===== src/rtl/sram_port_arbiter.sv =====
// sram_port_arbiter: two-port round-robin arbiter in front of one SRAM controller (ARB_FIXED_PRIO_EN selects fixed port-0 priority)
module sram_port_arbiter #(
  parameter int ADDR_W = 32,
  parameter int DATA_W = 32
) (
  input  logic              clk,
  input  logic              rst,
  input  logic              p0_r_en,
  input  logic              p0_w_en,
  input  logic [ADDR_W-1:0] p0_addr,
  input  logic [DATA_W-1:0] p0_wdata,
  output logic [DATA_W-1:0] p0_rdata,
  output logic              p0_done,
  input  logic              p1_r_en,
  input  logic              p1_w_en,
  input  logic [ADDR_W-1:0] p1_addr,
  input  logic [DATA_W-1:0] p1_wdata,
  output logic [DATA_W-1:0] p1_rdata,
  output logic              p1_done,
  output logic              sram_r_en,
  output logic              sram_w_en,
  output logic [ADDR_W-1:0] sram_addr,
  output logic [DATA_W-1:0] sram_wdata,
  input  logic [DATA_W-1:0] sram_rdata,
  input  logic              sram_done,
  output logic [1:0]        grant
);
  typedef enum logic [1:0] {IDLE, BUSY0, BUSY1, RELEASE} state_t;
  state_t state;
  logic   req0, req1, win, w_sel, r_sel;
  assign req0 = p0_r_en | p0_w_en;
  assign req1 = p1_r_en | p1_w_en;
`ifdef ARB_FIXED_PRIO_EN
  assign win = ~req0;
`else
  logic last;
  assign win = req1 & (~req0 | ~last);
`endif
  assign w_sel = win ? p1_w_en : p0_w_en;
  assign r_sel = win ? p1_r_en : p0_r_en;
  // Arbitration FSM: latch the winner in IDLE, hold it until sram_done, pulse done in RELEASE
  always_ff @(posedge clk or negedge rst) begin
    if (!rst) begin
      state      <= IDLE;
`ifndef ARB_FIXED_PRIO_EN
      last       <= 1'b1;
`endif
      p0_rdata   <= '0;
      p1_rdata   <= '0;
      p0_done    <= 1'b0;
      p1_done    <= 1'b0;
      sram_r_en  <= 1'b0;
      sram_w_en  <= 1'b0;
      sram_addr  <= '0;
      sram_wdata <= '0;
      grant      <= 2'b00;
    end else begin
      case (state)
        IDLE: if (req0 | req1) begin
          state      <= win ? BUSY1 : BUSY0;
`ifndef ARB_FIXED_PRIO_EN
          last       <= win;
`endif
          sram_addr  <= win ? p1_addr : p0_addr;
          sram_wdata <= win ? p1_wdata : p0_wdata;
          sram_w_en  <= w_sel;
          sram_r_en  <= r_sel & ~w_sel;
          grant      <= win ? 2'b10 : 2'b01;
        end
        BUSY0, BUSY1: if (sram_done) begin
          state     <= RELEASE;
          sram_r_en <= 1'b0;
          sram_w_en <= 1'b0;
          grant     <= 2'b00;
          p0_done   <= state == BUSY0;
          p1_done   <= state == BUSY1;
          if (sram_r_en && state == BUSY0) p0_rdata <= sram_rdata;
          if (sram_r_en && state == BUSY1) p1_rdata <= sram_rdata;
        end
        RELEASE: begin
          state   <= IDLE;
          p0_done <= 1'b0;
          p1_done <= 1'b0;
        end
      endcase
    end
  end
endmodule


===== config.mk =====
export PLATFORM = ihp-sg13g2
export DESIGN_NAME = sram_port_arbiter
export DESIGN_NICKNAME = d
export VERILOG_FILES = /design/src/rtl/sram_port_arbiter.sv
export SDC_FILE = /design/constraint.sdc
export NUM_CORES = 1
export LEC_CHECK = 0
export ABC_CLOCK_PERIOD_IN_PS = 2400
export BUFFER_PORTS_ARGS = -buffer_cell sg13g2_buf_2
export CORE_MARGIN = 22
export CORE_UTILIZATION = 52
export DETAILED_ROUTE_END_ITERATION = 10
export PLACE_DENSITY = 0.91
export SETUP_SLACK_MARGIN = 0.2
export SLEW_MARGIN = 0
export SYNTH_ARGS = -nofsm -noshare
export SYNTH_HDL_FRONTEND = slang
export SYNTH_SLANG_ARGS = --single-unit
export TNS_END_PERCENT = 50

===== constraint.sdc =====
create_clock -name clk -period 2.4 [get_ports clk]
set_input_delay 0.24 -clock clk [delete_from_list [all_inputs] [get_ports clk]]
set_output_delay 0.24 -clock clk [all_outputs]
set_load 0.1 [all_outputs]

===== ihp-sg13g2_excerpts/config.mk =====
# Excerpt of ihp-sg13g2/config.mk
# The design's config.mk overrides what is set with ?=.
export DONT_USE_CELLS += \
sg13g2_lgcp_1 \
sg13g2_sighold \
sg13g2_slgcp_1 \
sg13g2_dfrbp_2
export IO_PLACER_V ?= Metal2
export IO_PLACER_H ?= Metal3
export CORE_MARGIN ?= 17.5
export PLACE_DENSITY ?= 0.65
export MIN_ROUTING_LAYER    ?= Metal2
export MAX_ROUTING_LAYER    ?= Metal5

===== ihp-sg13g2_excerpts/tech.lef =====
# Excerpt of ihp-sg13g2/lef/sg13g2_tech.lef
LAYER Metal2
  TYPE ROUTING ;
  DIRECTION VERTICAL ;
  PITCH 0.48 ;
  WIDTH 0.20 ;
END Metal2
LAYER Metal3
  TYPE ROUTING ;
  DIRECTION HORIZONTAL ;
  PITCH 0.42 ;
  WIDTH 0.20 ;
END Metal3
LAYER Metal4
  TYPE ROUTING ;
  DIRECTION VERTICAL ;
  PITCH 0.48 ;
  WIDTH 0.20 ;
END Metal4
LAYER Metal5
  TYPE ROUTING ;
  DIRECTION HORIZONTAL ;
  PITCH 0.42 ;
  WIDTH 0.20 ;
END Metal5
# Excerpt of ihp-sg13g2/lef/sg13g2_stdcell.lef
SITE CoreSite
  CLASS CORE ;
  SIZE 0.48 BY 3.78 ;
END CoreSite

===== ihp-sg13g2_excerpts/setRC.tcl =====
# Excerpt of ihp-sg13g2/setRC.tcl
# kohm/um and pF/um, for estimates until the routed wires are extracted.
set_layer_rc -layer Metal2 -resistance 2.53519E-03 -capacitance 1.69121E-04
set_layer_rc -layer Metal3 -resistance 1.54329E-03 -capacitance 1.82832E-04
set_layer_rc -layer Metal4 -resistance 6.31424E-04 -capacitance 1.66454E-04
set_layer_rc -layer Metal5 -resistance 6.84051E-04 -capacitance 8.57431E-05
set_wire_rc -signal -resistance 2.07259E-03 -capacitance 1.73072E-04
set_wire_rc -clock -resistance 2.48603E-03 -capacitance 1.44812E-04

===== ihp-sg13g2_excerpts/cells.lib =====
/* Excerpt of the cell library that the flow read, with its values unchanged. It holds, for a
   selection of cell families, the type with the most total area after synthesis of run 1. Some
   cells of the worst setup path after synthesis of run 1 are included. Some of that path's arcs
   have their delay table, in full. The other tables are samples, cut to their first index points.
   Other cells, attributes and tables are omitted. */
/* ihp-sg13g2/lib/sg13g2_stdcell_typ_1p20V_25C.lib */
library (sg13g2_stdcell_typ_1p20V_25C) {
  delay_model : table_lookup;
  capacitive_load_unit (1,pf);
  leakage_power_unit : "1pW";
  time_unit : "1ns";
  voltage_unit : "1V";
  nom_temperature : 25;
  nom_voltage : 1.2;
  operating_conditions (sg13g2_stdcell_typ_1p20V_25C) {
    process : 1;
    temperature : 25;
    voltage : 1.2;
  }
  power_lut_template (POWER_7x7ds1) {
    variable_1 : input_transition_time;
    variable_2 : total_output_net_capacitance;
  }
  lu_table_template (TIMING_DELAY_7x7ds1) {
    variable_1 : input_net_transition;
    variable_2 : total_output_net_capacitance;
  }
  power_lut_template (passive_POWER_7x1ds1) {
    variable_1 : input_transition_time;
  }
  cell (sg13g2_a22oi_1) {
    area : 10.8486;
    cell_leakage_power : 138.865;
    pin (Y) {
      direction : "output";
      function : "!((A1*A2)+(B1*B2))";
    }
    pin (A1) {
      direction : "input";
      capacitance : 0.00310361;
      rise_capacitance : 0.00308057;
      fall_capacitance : 0.00312665;
    }
    pin (A2) {
      direction : "input";
      capacitance : 0.00309569;
      rise_capacitance : 0.00314706;
      fall_capacitance : 0.00304433;
    }
    pin (B1) {
      direction : "input";
      capacitance : 0.00303787;
      rise_capacitance : 0.00317505;
      fall_capacitance : 0.0029007;
    }
    pin (B2) {
      direction : "input";
      capacitance : 0.00301539;
      rise_capacitance : 0.00307879;
      fall_capacitance : 0.002952;
    }
  }
  cell (sg13g2_and3_1) {
    area : 12.7008;
    pin (X) {
      direction : "output";
      function : "(A*B*C)";
      timing () {
        related_pin : "B";
        timing_sense : positive_unate;
        timing_type : combinational;
        cell_rise (TIMING_DELAY_7x7ds1) {
          index_1 ("0.0186, 0.0966, 0.174, 0.3294, 0.6408, 1.263, 2.5074");
          index_2 ("0.001, 0.0234, 0.039, 0.0648, 0.108, 0.18, 0.3");
          values ( \
            "0.0991048, 0.174572, 0.218677, 0.290269, 0.409874, 0.608918, 0.940411", \
            "0.129781, 0.205969, 0.250111, 0.321909, 0.441341, 0.640349, 0.971786", \
            "0.152556, 0.230409, 0.27465, 0.346648, 0.466386, 0.665333, 0.997062", \
            "0.186527, 0.267492, 0.311633, 0.383739, 0.503387, 0.701837, 1.03332", \
            "0.234867, 0.322889, 0.367178, 0.438386, 0.558913, 0.758174, 1.09012", \
            "0.300565, 0.402416, 0.448567, 0.520572, 0.640538, 0.838875, 1.17102", \
            "0.391261, 0.51569, 0.567002, 0.641074, 0.761564, 0.960369, 1.2917" \
          );
        }
      }
    }
    pin (A) {
      direction : "input";
      capacitance : 0.00253572;
      rise_capacitance : 0.0025286;
      fall_capacitance : 0.00254283;
    }
    pin (B) {
      direction : "input";
      capacitance : 0.00251441;
      rise_capacitance : 0.00255653;
      fall_capacitance : 0.00247229;
    }
    pin (C) {
      direction : "input";
      capacitance : 0.00252248;
      rise_capacitance : 0.00257661;
      fall_capacitance : 0.00246835;
    }
  }
  cell (sg13g2_buf_8) {
    area : 23.5872;
    cell_leakage_power : 692.69;
    pin (X) {
      direction : "output";
      function : "A";
      timing () {
        related_pin : "A";
        timing_sense : positive_unate;
        timing_type : combinational;
        cell_rise (TIMING_DELAY_7x7ds1) {
          index_1 ("0.0186, 0.0966, 0.174, 0.3294, 0.6408, 1.263, 2.5074");
          index_2 ("0.001, 0.1872, 0.312, 0.5184, 0.864, 1.44, 2.4");
          values ( \
            "0.0558704, 0.128711, 0.172578, 0.244419, 0.365035, 0.565099, 0.898737", \
            "0.0936785, 0.167695, 0.211413, 0.283443, 0.403843, 0.604508, 0.938082", \
            "0.118276, 0.194256, 0.23788, 0.309986, 0.430223, 0.630608, 0.964049", \
            "0.153844, 0.234287, 0.277558, 0.348997, 0.468887, 0.668695, 1.00243", \
            "0.202884, 0.292883, 0.335451, 0.406911, 0.526009, 0.725633, 1.05896", \
            "0.269509, 0.377137, 0.419155, 0.489546, 0.608051, 0.806617, 1.13888", \
            "0.359444, 0.487487, 0.536873, 0.606497, 0.725066, 0.923544, 1.25452" \
          );
        }
      }
    }
    pin (A) {
      direction : "input";
      capacitance : 0.00856578;
      rise_capacitance : 0.00870885;
      fall_capacitance : 0.00842272;
    }
  }
  cell (sg13g2_dfrbpq_1) {
    area : 48.9888;
    cell_leakage_power : 510.516;
    pin (Q) {
      direction : "output";
      function : "IQ";
    }
    pin (CLK) {
      direction : "input";
      capacitance : 0.00276968;
      rise_capacitance : 0.00296935;
      fall_capacitance : 0.00253673;
      internal_power () {
        rise_power (passive_POWER_7x1ds1) {
          index_1 ("0.0186, 0.0966, 0.174");
          values ( \
            "0.0110468, 0.0106605, 0.0106869" \
          );
        }
      }
    }
    pin (D) {
      direction : "input";
      capacitance : 0.00141962;
      rise_capacitance : 0.00140953;
      fall_capacitance : 0.00142972;
    }
    pin (RESET_B) {
      direction : "input";
      capacitance : 0.00508666;
      rise_capacitance : 0.00509659;
      fall_capacitance : 0.00507838;
    }
    ff (IQ,IQN) {
      clear : "RESET_B'";
      clocked_on : "CLK";
      next_state : "D";
    }
  }
  cell (sg13g2_mux2_1) {
    area : 18.144;
    cell_leakage_power : 246.339;
    pin (X) {
      direction : "output";
      function : "(!S*A0)+(S*A1)";
      internal_power () {
        related_pin : "S";
        rise_power (POWER_7x7ds1) {
          index_1 ("0.0186, 0.0966, 0.174");
          index_2 ("0.001, 0.0234, 0.039");
          values ( \
            "0.00907677, 0.00945737, 0.00948487", \
            "0.00898543, 0.00934673, 0.00940513", \
            "0.00895423, 0.00924473, 0.00930633" \
          );
        }
      }
    }
    pin (A0) {
      direction : "input";
      capacitance : 0.00278055;
      rise_capacitance : 0.00282301;
      fall_capacitance : 0.00273808;
    }
    pin (A1) {
      direction : "input";
      capacitance : 0.00288461;
      rise_capacitance : 0.0029269;
      fall_capacitance : 0.00284232;
    }
    pin (S) {
      direction : "input";
      capacitance : 0.00505031;
      rise_capacitance : 0.00509659;
      fall_capacitance : 0.00500403;
    }
  }
}

# --- After elaboration in Yosys (flattened, before gate mapping) ---
# Index checks and enable logic that the tools add are counted.
word_totals:
  wordCells: 56
  reg_bits: 137
  in_bits: 167
  out_inout_bits: 134
classes:
  n_mux: 19
  bitwise_logic: 9
  eq_ne: 5
  reduce_logical: 12
ops:
  columns: ["op", "n"]
  rows:
  - ["two-way mux 32 bit", 2]
  - ["AND reduction 3 bit", 3]
  - ["two-way mux 2 bit", 4]
  - ["case mux 1 bit (2 select lines)", 4]
  - ["two-way mux 1 bit", 7]
  - ["case mux 2 bit (3 select lines)", 1]
  - ["AND reduction 2 bit", 3]
  - ["equality test 2 bit (second input constant)", 2]
  - ["inequality test 2 bit (second input constant)", 2]
  - ["OR 1 bit", 4]
  - ["case mux 2 bit (2 select lines)", 1]
  - ["nonzero test 2 bit", 2]
  - ["NOT 1 bit", 3]
  - ["bitwise AND 1 bit", 2]
  - ["equality test 2 x 1 -> 1 bit (second input constant)", 1]
  - ["logical AND 1 bit", 2]
  - ["logical NOT 2 bit", 1]
  - ["OR reduction 2 bit", 1]

# --- Logic depth before layout (Yosys ltp) ---
# Gate-level depths: netlist of run 1.
depth:
  word_depth: 9
  mapped_depth: 7
  ltp_nobuf: 4

# --- Least setup slack after synthesis of run 1 ---
# No wires, ideal clock.
synth_path:
  path_type: "register to register"
  start: "register sram_r_en"
  end: "register p0_rdata[10]"
  path_buffers: 2
  arrival_time_ps: 1004
  slack_ps: 1270
  synth_period_minus_slack_ps: 1130
  stages_incl_launch_ff: 5
  required_time_ps: 2274
  setup_ps: 126
  path_cell_list: "dfrbpq_1 and3_1 buf_8 buf_16 mux2_1"
synth_between:
  elab_chain_cells: 2
synth_lines:
  columns: ["item", "line_no", "rtl"]
  rows:
  - ["from (decl)", "20", "output logic sram_r_en,"]
  - ["from (signal assigned)", "67", "sram_r_en <= r_sel & ~w_sel;"]
  - ["logical AND 1 bit", "77", "if (sram_r_en && state == BUSY0) p0_rdata <= sram_rdata;"]
  - ["AND reduction 3 bit (no source line)", null, null]
  - ["to (signal assigned)", "77", null]
  - ["to (decl)", "12", "output logic [DATA_W-1:0] p0_rdata,"]
# Every way passes these cells.
# A chain may end at the register's enable or synchronous reset.

# --- Final worst setup path of run 1 ---
layout_path:
  start: "register state[1]"
  end: "register p1_rdata[16]"
layout_between:
  elab_chain_cells: 3
  elab_cells_between_ends: 5
  classes_between: "2 x eq/ne; 3 x reduce/logical"
layout_lines:
  columns: ["item", "line_no", "rtl"]
  rows:
  - ["from (decl)", "29", "state_t state;"]
  - ["from (signal assigned)", "60", "state <= win ? BUSY1 : BUSY0;"]
  - ["equality test 2 x 1 -> 1 bit / equality test 2 bit (equally long branches)", "58, 78", null]
  - ["OR reduction 2 bit / logical AND 1 bit (equally long branches)", "58, 78", null]
  - ["AND reduction 3 bit (no source line) *", null, null]
  - ["to (signal assigned)", "78", "if (sram_r_en && state == BUSY1) p1_rdata <= sram_rdata;"]
  - ["to (decl)", "18", "output logic [DATA_W-1:0] p1_rdata,"]
# Every way passes the cells marked *; elsewhere a longest branch is shown, timed or not.

# --- Use of the excerpt's cells after synthesis of run 1 ---
synth_cells_by_type:
  columns: ["lib_cell", "n", "total_area_um2"]
  rows:
  - ["dfrbpq_1", 137, 6711.5]
  - ["mux2_1", 64, 1161.2]
  - ["a22oi_1", 64, 694.3]
  - ["buf_8", 22, 518.9]
  - ["and3_1", 2, 25.4]
  - ["types not in the excerpt (18)", 247, 2102.9]
  - ["all cells", 536, 11214.2]

# --- Cell delays on the worst setup path before layout of run 1 ---
# No wires, ideal clock.
synth_launch:
  path_type: "register to register"
  launch_clk_at_ns: 0.0000
synth_arcs:
  columns: ["lib_cell", "arc", "edges", "in_slew_ns", "load_pF", "arc_delay_ns"]
  rows:
  - ["dfrbpq_1", "CLK->Q", "rise->rise", 0.0000, 0.1080, 0.4473]
  - ["and3_1", "B->X", "rise->rise", 0.4424, 0.0087, 0.2328]
  - ["buf_8", "A->X", "rise->rise", 0.0628, 0.0622, 0.1015]
  - ["buf_16", "A->X", "rise->rise", 0.0456, 0.0510, 0.0789]
  - ["mux2_1", "S->X", "rise->fall", 0.0278, 0.0014, 0.1438]
synth_capture:
  arrival_time_ns: 1.0043
  required_time_ns: 2.2740
  slack_ns: 1.2697

==> results of run 1 <==
==> cell usage after synthesis <==
cell      count
or3_1         1
a21oi_2       1
mux2_1       64
nand2b_1      3
a22oi_1      64
inv_1        65
buf_16        4
nor2b_1       1
nor4_2        1
buf_4         8
o21ai_1       8
and3_1        2
nor2_1        4
buf_2         6
nor2b_2       2
nand3b_1      1
nand2_1      66
nand3_1       4
a21o_1        1
or2_1         1
buf_8        22
a21oi_1      70
dfrbpq_1    137
==> final cells by class <==
cell class | instances | area, um^2 | area share
clock buffer | 49 | 1500 | 0.0990
sequential | 137 | 6710 | 0.442
inverter | 65 | 354 | 0.0233
timing repair buffer | 378 | 3290 | 0.217
clock inverter | 9 | 49.0 | 0.00322
multi-input combinational | 294 | 3280 | 0.216
==> per-stage QoR <==
| step | total power [W] | cell area (um^2) |
|---|---|---|
| 2_1_floorplan | 0.0101 | 11200 |
| 3_3_place_gp | 0.0111 | 13600 |
| 3_5_place_dp | 0.0113 | 13600 |
| 4_1_cts | 0.0141 | 15200 |
| 5_1_grt | 0.0146 | 15200 |
| 6_report | 0.0141 | 15200 |
==> report_power, final <==
part           total [W]  internal, W  switching [W]
logic            0.00626      0.00133        0.00493
clock network    0.00282      0.00198       0.000840
registers        0.00505      0.00463       0.000419
total             0.0141      0.00794        0.00619
==> metal layers <==
| metal | wire [um] | vias to the layer above | share of wire | GRT usage |
|---|---|---|---|---|
| Metal1 | - | 2747 | - | - |
| Metal3 | 15100 | 134 | 0.49 | 0.188 |
| Metal2 | 15200 | 2489 | 0.49 | 0.260 |
| Metal5 | 0 | - | 0 | 0 |
| Metal4 | 647 | 0 | 0.021 | 0 |
==> cells by family after synthesis <==
group                  count (synthesis)
multiplexers                          64
buffers and inverters                105
AND/OR/NAND/NOR                       86
flip-flops                           137
AO/OA/AOI/OAI                        144
==> flip-flops by register name, summed over array words and instances, names as in the netlist, 2 cells and up <==
signal / cells
p1_rdata: 32
p0_rdata: 32
state: 2
grant: 2
sram_addr: 32
sram_wdata: 32
==> worst min path at each step <==
stage                         from        endpoint  slack [ns]  cells past startpoint
finish                 p0_wdata[4]   sram_wdata[4]        0.05                      3
global route           p0_addr[29]   sram_addr[29]        0.03                      3
CTS                    p0_wdata[3]   sram_wdata[3]        0.04                      3
detailed placement  sram_wdata[14]  sram_wdata[14]        0.29                      2
global placement         sram_w_en       sram_w_en        0.28                      2
floorplan                     last            last        0.31                      2
==> worst max-delay path, delay by kind of cell, from the launching register on <==
kind,cells,cell delay (ns)
mux,1,0.21
simple gates,2,0.45
buf+inv,2,0.44
flops,1,0.24
==> impl_metrics.env, run 1 <==
export IMPL_fin_crit_ns=1.46
export IMPL_cp_cell_sequence="nor2b_2, and3_1, buf_1, buf_1, mux2_1"
export IMPL_setup_violations=0
export IMPL_grt_first_pass_wirelength_um=44300
export IMPL_yosysTopAreaCellShare=0.598
export IMPL_finalNonFillerCells=932
export IMPL_syn_nets=703
export IMPL_final_core_util=0.722
export IMPL_clock_sinks=137
export IMPL_maxSlewViolCount=0
export IMPL_cts_root_buf="buf_8"
export IMPL_worstRegToRegCells=5
export IMPL_nets=1092
export IMPL_cts_hold_buf=0
export IMPL_setup_tns_final_ns=0
export IMPL_grt_overflow_total=0
export IMPL_synth_xor_area_share=0
export IMPL_maxCapViolCount=0
export IMPL_tightest_slew_ns=0.242
export IMPL_grt_pass1_vias=5652
export IMPL_clk_pin_slew_worst_paths_ns=0.03
export IMPL_drv_fanout=1
export IMPL_r2r_setup_slack_ns=0.94
export IMPL_final_common_cell="buf_2"
export IMPL_endpoint="p1_rdata[16]"
export IMPL_hold_ws_ns=0.0501
export IMPL_core_um2=21000
export IMPL_grt_max_degree=17
export IMPL_min_period_over_period=0.609
export IMPL_fin_skew_ns=0.0125
export IMPL_synth_comb_area_leader="compound AO/OA/AOI/OAI gates"
export IMPL_place_hpwl_um=24400
export IMPL_mostFrequentLayoutCells="303 x buf_2, 137 x dfrbpq_1, 75 x buf_1"
export IMPL_slew_headroom=0.903
export IMPL_critical_path_class="reg -> reg"
export IMPL_outcome="finished, violations left"
export IMPL_post_place_ws_ns=0.887
export IMPL_area_growth_pct=35.4
export IMPL_routedWlPerCell_um=33.2
export IMPL_end_kind="register"
export IMPL_htreeDepth=5
export IMPL_netlist_area_um2=11200
export IMPL_routed_wl_um=30900
export IMPL_critPathArrivalTime_ns=1.70
export IMPL_fmax_ghz=0.684
export IMPL_drive_gt1_frac=0.382
export IMPL_ctsResizeCount=0
export IMPL_vias=5370
export IMPL_drtAntennaViolNets=0
export IMPL_die_h_um=191
export IMPL_syn_area_per_cell_um2=20.9
export IMPL_start_util=0.533
export IMPL_ys_seq_elements=137
export IMPL_cts_buffers=49
export IMPL_dp_cells=874
export IMPL_drc=0
export IMPL_syn_inst=536
export IMPL_violations="fanout limit"
export IMPL_cts_tree="built"
export IMPL_die_area_um2=36400
export IMPL_diodes=0
export IMPL_ys_seq_area_frac=0.598
export IMPL_muxShareOfSynthArea=0.104
export IMPL_yosysWarningCount=1
export IMPL_crit_slowest_cell="and3_1"
export IMPL_setup_ws_ns=0.939
export IMPL_critPathLaunch="state[1]"
export IMPL_die_w_um=191
export IMPL_antenna_found_initial=0
export IMPL_power_density_nw_per_um2=930
export IMPL_viasPerCell=5.76
export IMPL_grt_use_total=0.110
export IMPL_irDropWorstVdd_mv=15.5
export IMPL_startpoint_type="register"
export IMPL_n_fill_cell=854
export IMPL_p_leak_nw=509
export IMPL_portBuffers=300
export IMPL_required_ns=2.64
export IMPL_post_cts_setup_buffers=0
export IMPL_io_pins=301
export IMPL_rr_endpoint="p1_rdata[16]"
export IMPL_rsz0062_at_grt="false"
export IMPL_ys_types=23
export IMPL_cp_max_fo=8
export IMPL_yosys_area_share_simple=0.0613
export IMPL_crit_top_cell="buf_1"
export IMPL_drt_iter0_markers=431
export IMPL_gp_congestion=0.648
export IMPL_synth_top_area_cell="dfrbpq_1"
export IMPL_synth_compound_area_frac=0.127
export IMPL_r2r_start="state[1]"
export IMPL_first_pass_iters=4
export IMPL_cts_buffer_depth=3
export IMPL_clock_latency_ns=0.37
export IMPL_cpPeakStageDelay_ns=0.28
export IMPL_hp_class="in -> reg"
export IMPL_num_rows=38
export IMPL_hold_violations=0
export IMPL_tap_cells=0
export IMPL_synthTopCellsByArea="dfrbpq_1 60%, mux2_1 10%, a22oi_1 6.2%, a21oi_1 5.7%, buf_8 4.6%"
(Power assumes the default switching activity.)
==> run 2: changes to the inputs <==
ABC_CLOCK_PERIOD_IN_PS = 1200   (was 2400)
CORE_UTILIZATION = 44   (was 52)
PLACE_DENSITY = 0.82   (was 0.91)
clock period = 1.2 ns   (was 2.4 ns; I/O delays follow)
==> run 2 against run 1 <==
Net effect: the run still ends with fanout limit unresolved; final cell count up 23%; first-iteration DRC count up 54%; core utilization is 5.6 points higher; critical path type unchanged.
==> impl_metrics.env, run 2 (synthesis results as in run 1) <==
export IMPL_power_density_nw_per_um2=1610
export IMPL_htreeDepth=5
export IMPL_end_kind="register"
export IMPL_drive_gt1_frac=0.419
export IMPL_critical_path_class="reg -> reg"
export IMPL_startpoint_type="register"
export IMPL_min_period_over_period=0.929
export IMPL_cts_root_buf="buf_8"
export IMPL_cpPeakStageDelay_ns=0.20
export IMPL_grt_first_pass_wirelength_um=57500
export IMPL_drtAntennaViolNets=0
export IMPL_cp_max_fo=8
export IMPL_nets=1302
export IMPL_maxSlewViolCount=0
export IMPL_p_clk_frac=0.180
export IMPL_crit_top_cell="buf_16"
export IMPL_first_pass_iters=5
export IMPL_die_w_um=204
export IMPL_area_growth_pct=75.5
export IMPL_drc=0
export IMPL_seqPwrFrac=0.322
export IMPL_seq_area_um2=6720
export IMPL_fin_skew_ns=0.0139
export IMPL_core_um2=25300
export IMPL_grt_pass1_vias=6910
export IMPL_crit_buf_inv=5
export IMPL_drt_iter0_markers=665
export IMPL_die_area_um2=41500
export IMPL_crit_family="buffers and inverters"
export IMPL_slew_headroom=0.899
export IMPL_hp_class="in -> reg"
export IMPL_required_ns=1.43
export IMPL_place_area_um2=14100
export IMPL_rsz0062_at_grt="true"
export IMPL_viasPerCell=6.28
export IMPL_crit_slowest_cell="dfrbpq_2"
export IMPL_design_area_um2=19700
export IMPL_num_rows=42
export IMPL_p_sw_w=0.0136
export IMPL_n_fill_cell=784
export IMPL_mostFrequentLayoutCells="319 x buf_2, 161 x dlygate4sd3_1, 134 x dfrbpq_1"
export IMPL_grt_use_total=0.126
export IMPL_violations="fanout limit"
export IMPL_grt_overflow_total=0
export IMPL_cts_tree="built"
export IMPL_grt_max_degree=17
export IMPL_vias=7169
export IMPL_gp_congestion=0.637
export IMPL_p_leak_nw=624
export IMPL_switching_share=0.430
export IMPL_place_hpwl_um=24400
export IMPL_tap_cells=0
export IMPL_outcome="finished, violations left"
export IMPL_p_int_w=0.0181
export IMPL_cts_buffers=49
export IMPL_maxCapViolCount=0
export IMPL_irDropWorstVdd_mv=12.9
export IMPL_die_h_um=204
export IMPL_critPathArrivalTime_ns=1.34
export IMPL_hold_ws_ns=0.0288
export IMPL_final_common_cell="buf_2"
export IMPL_p_comb_frac=0.497
export IMPL_clk_pin_slew_worst_paths_ns=0.03
export IMPL_setup_violations=0
export IMPL_hold_violations=0
export IMPL_start_util=0.443
export IMPL_drv_fanout=1
export IMPL_multiInputGateArea_um2=3520
export IMPL_tightest_slew_ns=0.253
export IMPL_clock_sinks=137
export IMPL_io_pins=301
export IMPL_clock_latency_ns=0.37
export IMPL_fin_crit_ns=1.11
export IMPL_diodes=0
export IMPL_routedWlPerCell_um=38.2
export IMPL_fmax_ghz=0.897
export IMPL_cts_buffer_depth=3
export IMPL_portBuffers=300
export IMPL_antenna_found_initial=0
export IMPL_cp_cell_sequence="buf_8, or3_1, buf_8, buf_16, buf_16, buf_16, a21oi_2, a22oi_1"
export IMPL_routed_wl_um=43600
-- run 2: cell count changes in the layout (fill, tap and decap cells not counted), moves of 3 or more --
| cell | previous run | this run |
|---|---|---|
| dfrbpq_1 | 137 | 134 |
| buf_8 | 33 | 61 |
| buf_16 | 16 | 35 |
| dlygate4sd3_1 | 0 | 161 |
| buf_4 | 0 | 8 |
| buf_1 | 75 | 53 |
| a21oi_2 | 1 | 43 |
| a21oi_1 | 70 | 28 |
| dfrbpq_2 | 0 | 3 |
| buf_2 | 303 | 319 |
-- run 2: timing repair --
item / in CTS / in global routing
pin swaps: 12 / 33
hold buffers: 161 / 0
hold endpoints to repair: 130 / 0
resized for setup: 73 / 76
setup endpoints to repair: 119 / 118
setup buffers: 9 / 19
-- run 2: per-stage QoR --
step,setup slack (ns),setup TNS (ns),cells,power [W],utilization
finish,0.0854,0,1142,0.0317,0.778
global route,-0.00203,-0.00203,1142,0.0325,0.778
CTS,0.120,0,1123,0.0300,0.747
detailed placement,-0.0933,-0.347,895,0.0230,0.557
global placement,0.0586,0,894,0.0228,0.557
floorplan,0.246,0,536,0.0202,-
-- run 2: final timing paths --
| check | start | to | slack (ns) | cells past startpoint |
|---|---|---|---|---|
| hold reg to reg | grant[0] | grant[0] | 0.29 | 2 |
| max in group asynchronous | rst | p1_rdata[14] | 0.71 | 4 |
| setup / recovery | state[0] | sram_addr[11] | 0.09 | 8 |
| setup reg to reg | state[0] | sram_addr[11] | 0.09 | 8 |
| min in group asynchronous | rst | sram_addr[1] | 0.04 | 2 |
| hold / removal | p0_w_en | sram_r_en | 0.03 | 4 |
-- run 2: tightest hold or removal path: stages --
cell	delay, ns
buf_2	0.07
a21oi_1	0.04
nor2b_1	0.07
o21ai_1	0.06
-- run 2: cell type report --
type / count / share of cell area
repair buffers: 588 / 0.383
flip-flops and latches: 137 / 0.341
multi-input cells: 294 / 0.179
clock buffers: 49 / 0.0764
inverters: 65 / 0.0181
clock inverters: 9 / 0.00249
-- run 2: power groups by stage --
stage | clock [W] | sequential [W] | combinational (W)
after detailed placement | 0 | 0.0100 | 0.0130
after global placement | 0 | 0.0100 | 0.0128
after CTS | 0.00564 | 0.0101 | 0.0143
after floorplan | 0 | 0.0172 | 0.00303
after global routing | 0.00593 | 0.0104 | 0.0162
final | 0.00572 | 0.0102 | 0.0158
-- run 2: metal layers --
| metal | track usage | vias up | routed length (um) |
|---|---|---|---|
| Metal2 | 0.312 | 3493 | 21000 |
| Metal4 | 0.0127 | 8 | 4040 |
| Metal3 | 0.195 | 504 | 18500 |
| Metal1 | - | 3164 | - |
| Metal5 | 0 | - | 61 |
==> run 3: changes to the inputs <==
==> constraint.sdc (replaced) <==
create_clock -name clk -period 1.2 [get_ports clk]
set_input_delay 0.24 -clock clk [delete_from_list [all_inputs] [get_ports clk]]
set_output_delay 0.24 -clock clk [all_outputs]
set_load 0.1 [all_outputs]
==> run 3 against run 2 <==
Net effect: the run still ends with fanout limit unresolved; critical path depth fell by 7; final cell count shrank 16%; die area unchanged; sequential share of layout area up 4.0 points; setup slack improved by 0.070 ns; non-clock buffer count decreased by 182; count of clock-buffer cells in the layout is the same; critical endpoint is now p1_rdata[29]; largest power group unchanged; highest routed layer is now Metal4.
==> impl_metrics.env, run 3 (synthesis results as in run 1) <==
export IMPL_startpoint_type="register"
export IMPL_cp_max_fo=2
export IMPL_post_place_ws_ns=-0.0214
export IMPL_fin_crit_ns=1.04
export IMPL_worstRegToRegCells=5
export IMPL_area_growth_pct=57.1
export IMPL_r2r_setup_slack_ns=0.16
export IMPL_drive_gt1_frac=0.459
export IMPL_grt_pass1_vias=5749
export IMPL_drv_fanout=1
export IMPL_die_area_um2=41500
export IMPL_clock_sinks=137
export IMPL_mostFrequentLayoutCells="206 x buf_2, 136 x buf_8, 133 x dfrbpq_1"
export IMPL_r2r_start="state[1]"
export IMPL_end_kind="primary output"
export IMPL_nets=1120
export IMPL_htreeDepth=5
export IMPL_rsz0062_at_grt="true"
export IMPL_tightest_slew_ns=0.275
export IMPL_drc=0
export IMPL_gp_congestion=0.633
export IMPL_diodes=0
export IMPL_final_core_util=0.697
export IMPL_endpoint="p1_rdata[29]"
export IMPL_cts_tree="built"
export IMPL_drtAntennaViolNets=0
export IMPL_vias=5552
export IMPL_power_density_nw_per_um2=1810
export IMPL_antenna_found_initial=0
export IMPL_maxCapViolCount=0
export IMPL_required_ns=0.96
export IMPL_outcome="finished, violations left"
export IMPL_clk_pin_slew_worst_paths_ns=0.03
export IMPL_first_pass_iters=4
export IMPL_clock_latency_ns=0.37
export IMPL_cts_hold_buf=0
export IMPL_fmax_ghz=0.957
export IMPL_hold_violations=0
export IMPL_critPathLaunch="p1_rdata[29]"
export IMPL_irDropWorstVdd_mv=36.0
export IMPL_routedWlPerCell_um=34.9
export IMPL_grt_first_pass_wirelength_um=44500
export IMPL_crit_slowest_cell="buf_2"
export IMPL_cpPeakStageDelay_ns=0.24
export IMPL_min_period_over_period=0.871
export IMPL_rr_endpoint="p1_rdata[12]"
export IMPL_viasPerCell=5.78
export IMPL_dp_cells=888
export IMPL_critPathArrivalTime_ns=0.80
export IMPL_crit_buf_inv=1
export IMPL_crit_family="buffers and inverters"
export IMPL_die_h_um=204
export IMPL_maxSlewViolCount=0
export IMPL_drt_iter0_markers=250
export IMPL_final_common_cell="buf_2"
export IMPL_tap_cells=0
export IMPL_core_um2=25300
export IMPL_slew_headroom=0.890
export IMPL_grt_overflow_total=0
export IMPL_place_hpwl_um=24400
export IMPL_io_pins=301
export IMPL_routed_wl_um=33500
export IMPL_cp_cell_sequence="buf_2"
export IMPL_portBuffers=300
export IMPL_start_util=0.443
export IMPL_finalNonFillerCells=960
export IMPL_violations="fanout limit"
export IMPL_p_leak_nw=706
export IMPL_fin_skew_ns=0.0135
export IMPL_setup_ws_ns=0.155
export IMPL_cts_buffer_depth=3
export IMPL_grt_max_degree=17
export IMPL_hp_class="in -> reg"
export IMPL_grt_use_total=0.0966
export IMPL_cts_buffers=49
export IMPL_cts_root_buf="buf_8"
export IMPL_critical_path_class="reg -> out"
export IMPL_num_rows=42
export IMPL_die_w_um=204
export IMPL_setup_violations=0
export IMPL_cp_depth=1
run 3: cell count changes in the layout (fill, tap and decap cells not counted), moves of 12 or more:
cell           delta
a21oi_1          +27
a21oi_2          -27
buf_1            -13
buf_16           -12
buf_2           -113
buf_4            +42
buf_8            +75
dlygate4sd3_1   -161
run 3: worst min path at each step:
stage	start	to	cells past startpoint
6_report	p0_wdata[28]	sram_wdata[28]	3
5_1_grt	p0_addr[25]	sram_addr[25]	3
4_1_cts	p0_addr[9]	sram_addr[9]	3
3_5_place_dp	sram_w_en	sram_w_en	2
3_3_place_gp	sram_w_en	sram_w_en	2
2_1_floorplan	last	last	2
run 3: final cells by class:
cell class                      instances  area, um^2
Fill cell                             986        7670
Sequential cell                       137        6720
Timing Repair Buffer                  406        5630
Multi-Input combinational cell        294        3370
Clock buffer                           49        1500
Inverter                               65         356
Clock inverter                          9        49.0
run 3: metal layers:
layer,GRT usage,vias to the layer above,routed length (um)
Metal1,-,2789,-
Metal2,0.216,2654,16900
Metal3,0.174,109,15800
Metal4,0.000640,0,801
Metal5,0,-,0
run 3: through the flow:
step | instance area (um^2) | TNS, ns | power, W | hold slack, ns
4_1_cts | 16300 | 0 | 0.0296 | 0.0272
6_report | 17600 | 0 | 0.0319 | 0.0415
3_3_place_gp | 14100 | 0 | 0.0229 | 0.278
5_1_grt | 17600 | 0 | 0.0329 | -0.00306
2_1_floorplan | 11200 | 0 | 0.0202 | 0.313
3_5_place_dp | 14100 | -0.0214 | 0.0231 | 0.284
run 3: timing repair:
item                       4_1_cts  5_1_grt
resized for setup               93      171
setup endpoints to repair      228      206
gates cloned                     0        0
setup buffers                    3       11
hold endpoints to repair         0        0
pin swaps                        5       12
run 3: power by group:
group / switching [W] / internal (W)
sequential: 0.00111 / 0.00927
combinational: 0.0102 / 0.00568
clock: 0.00168 / 0.00397
total: 0.0130 / 0.0189
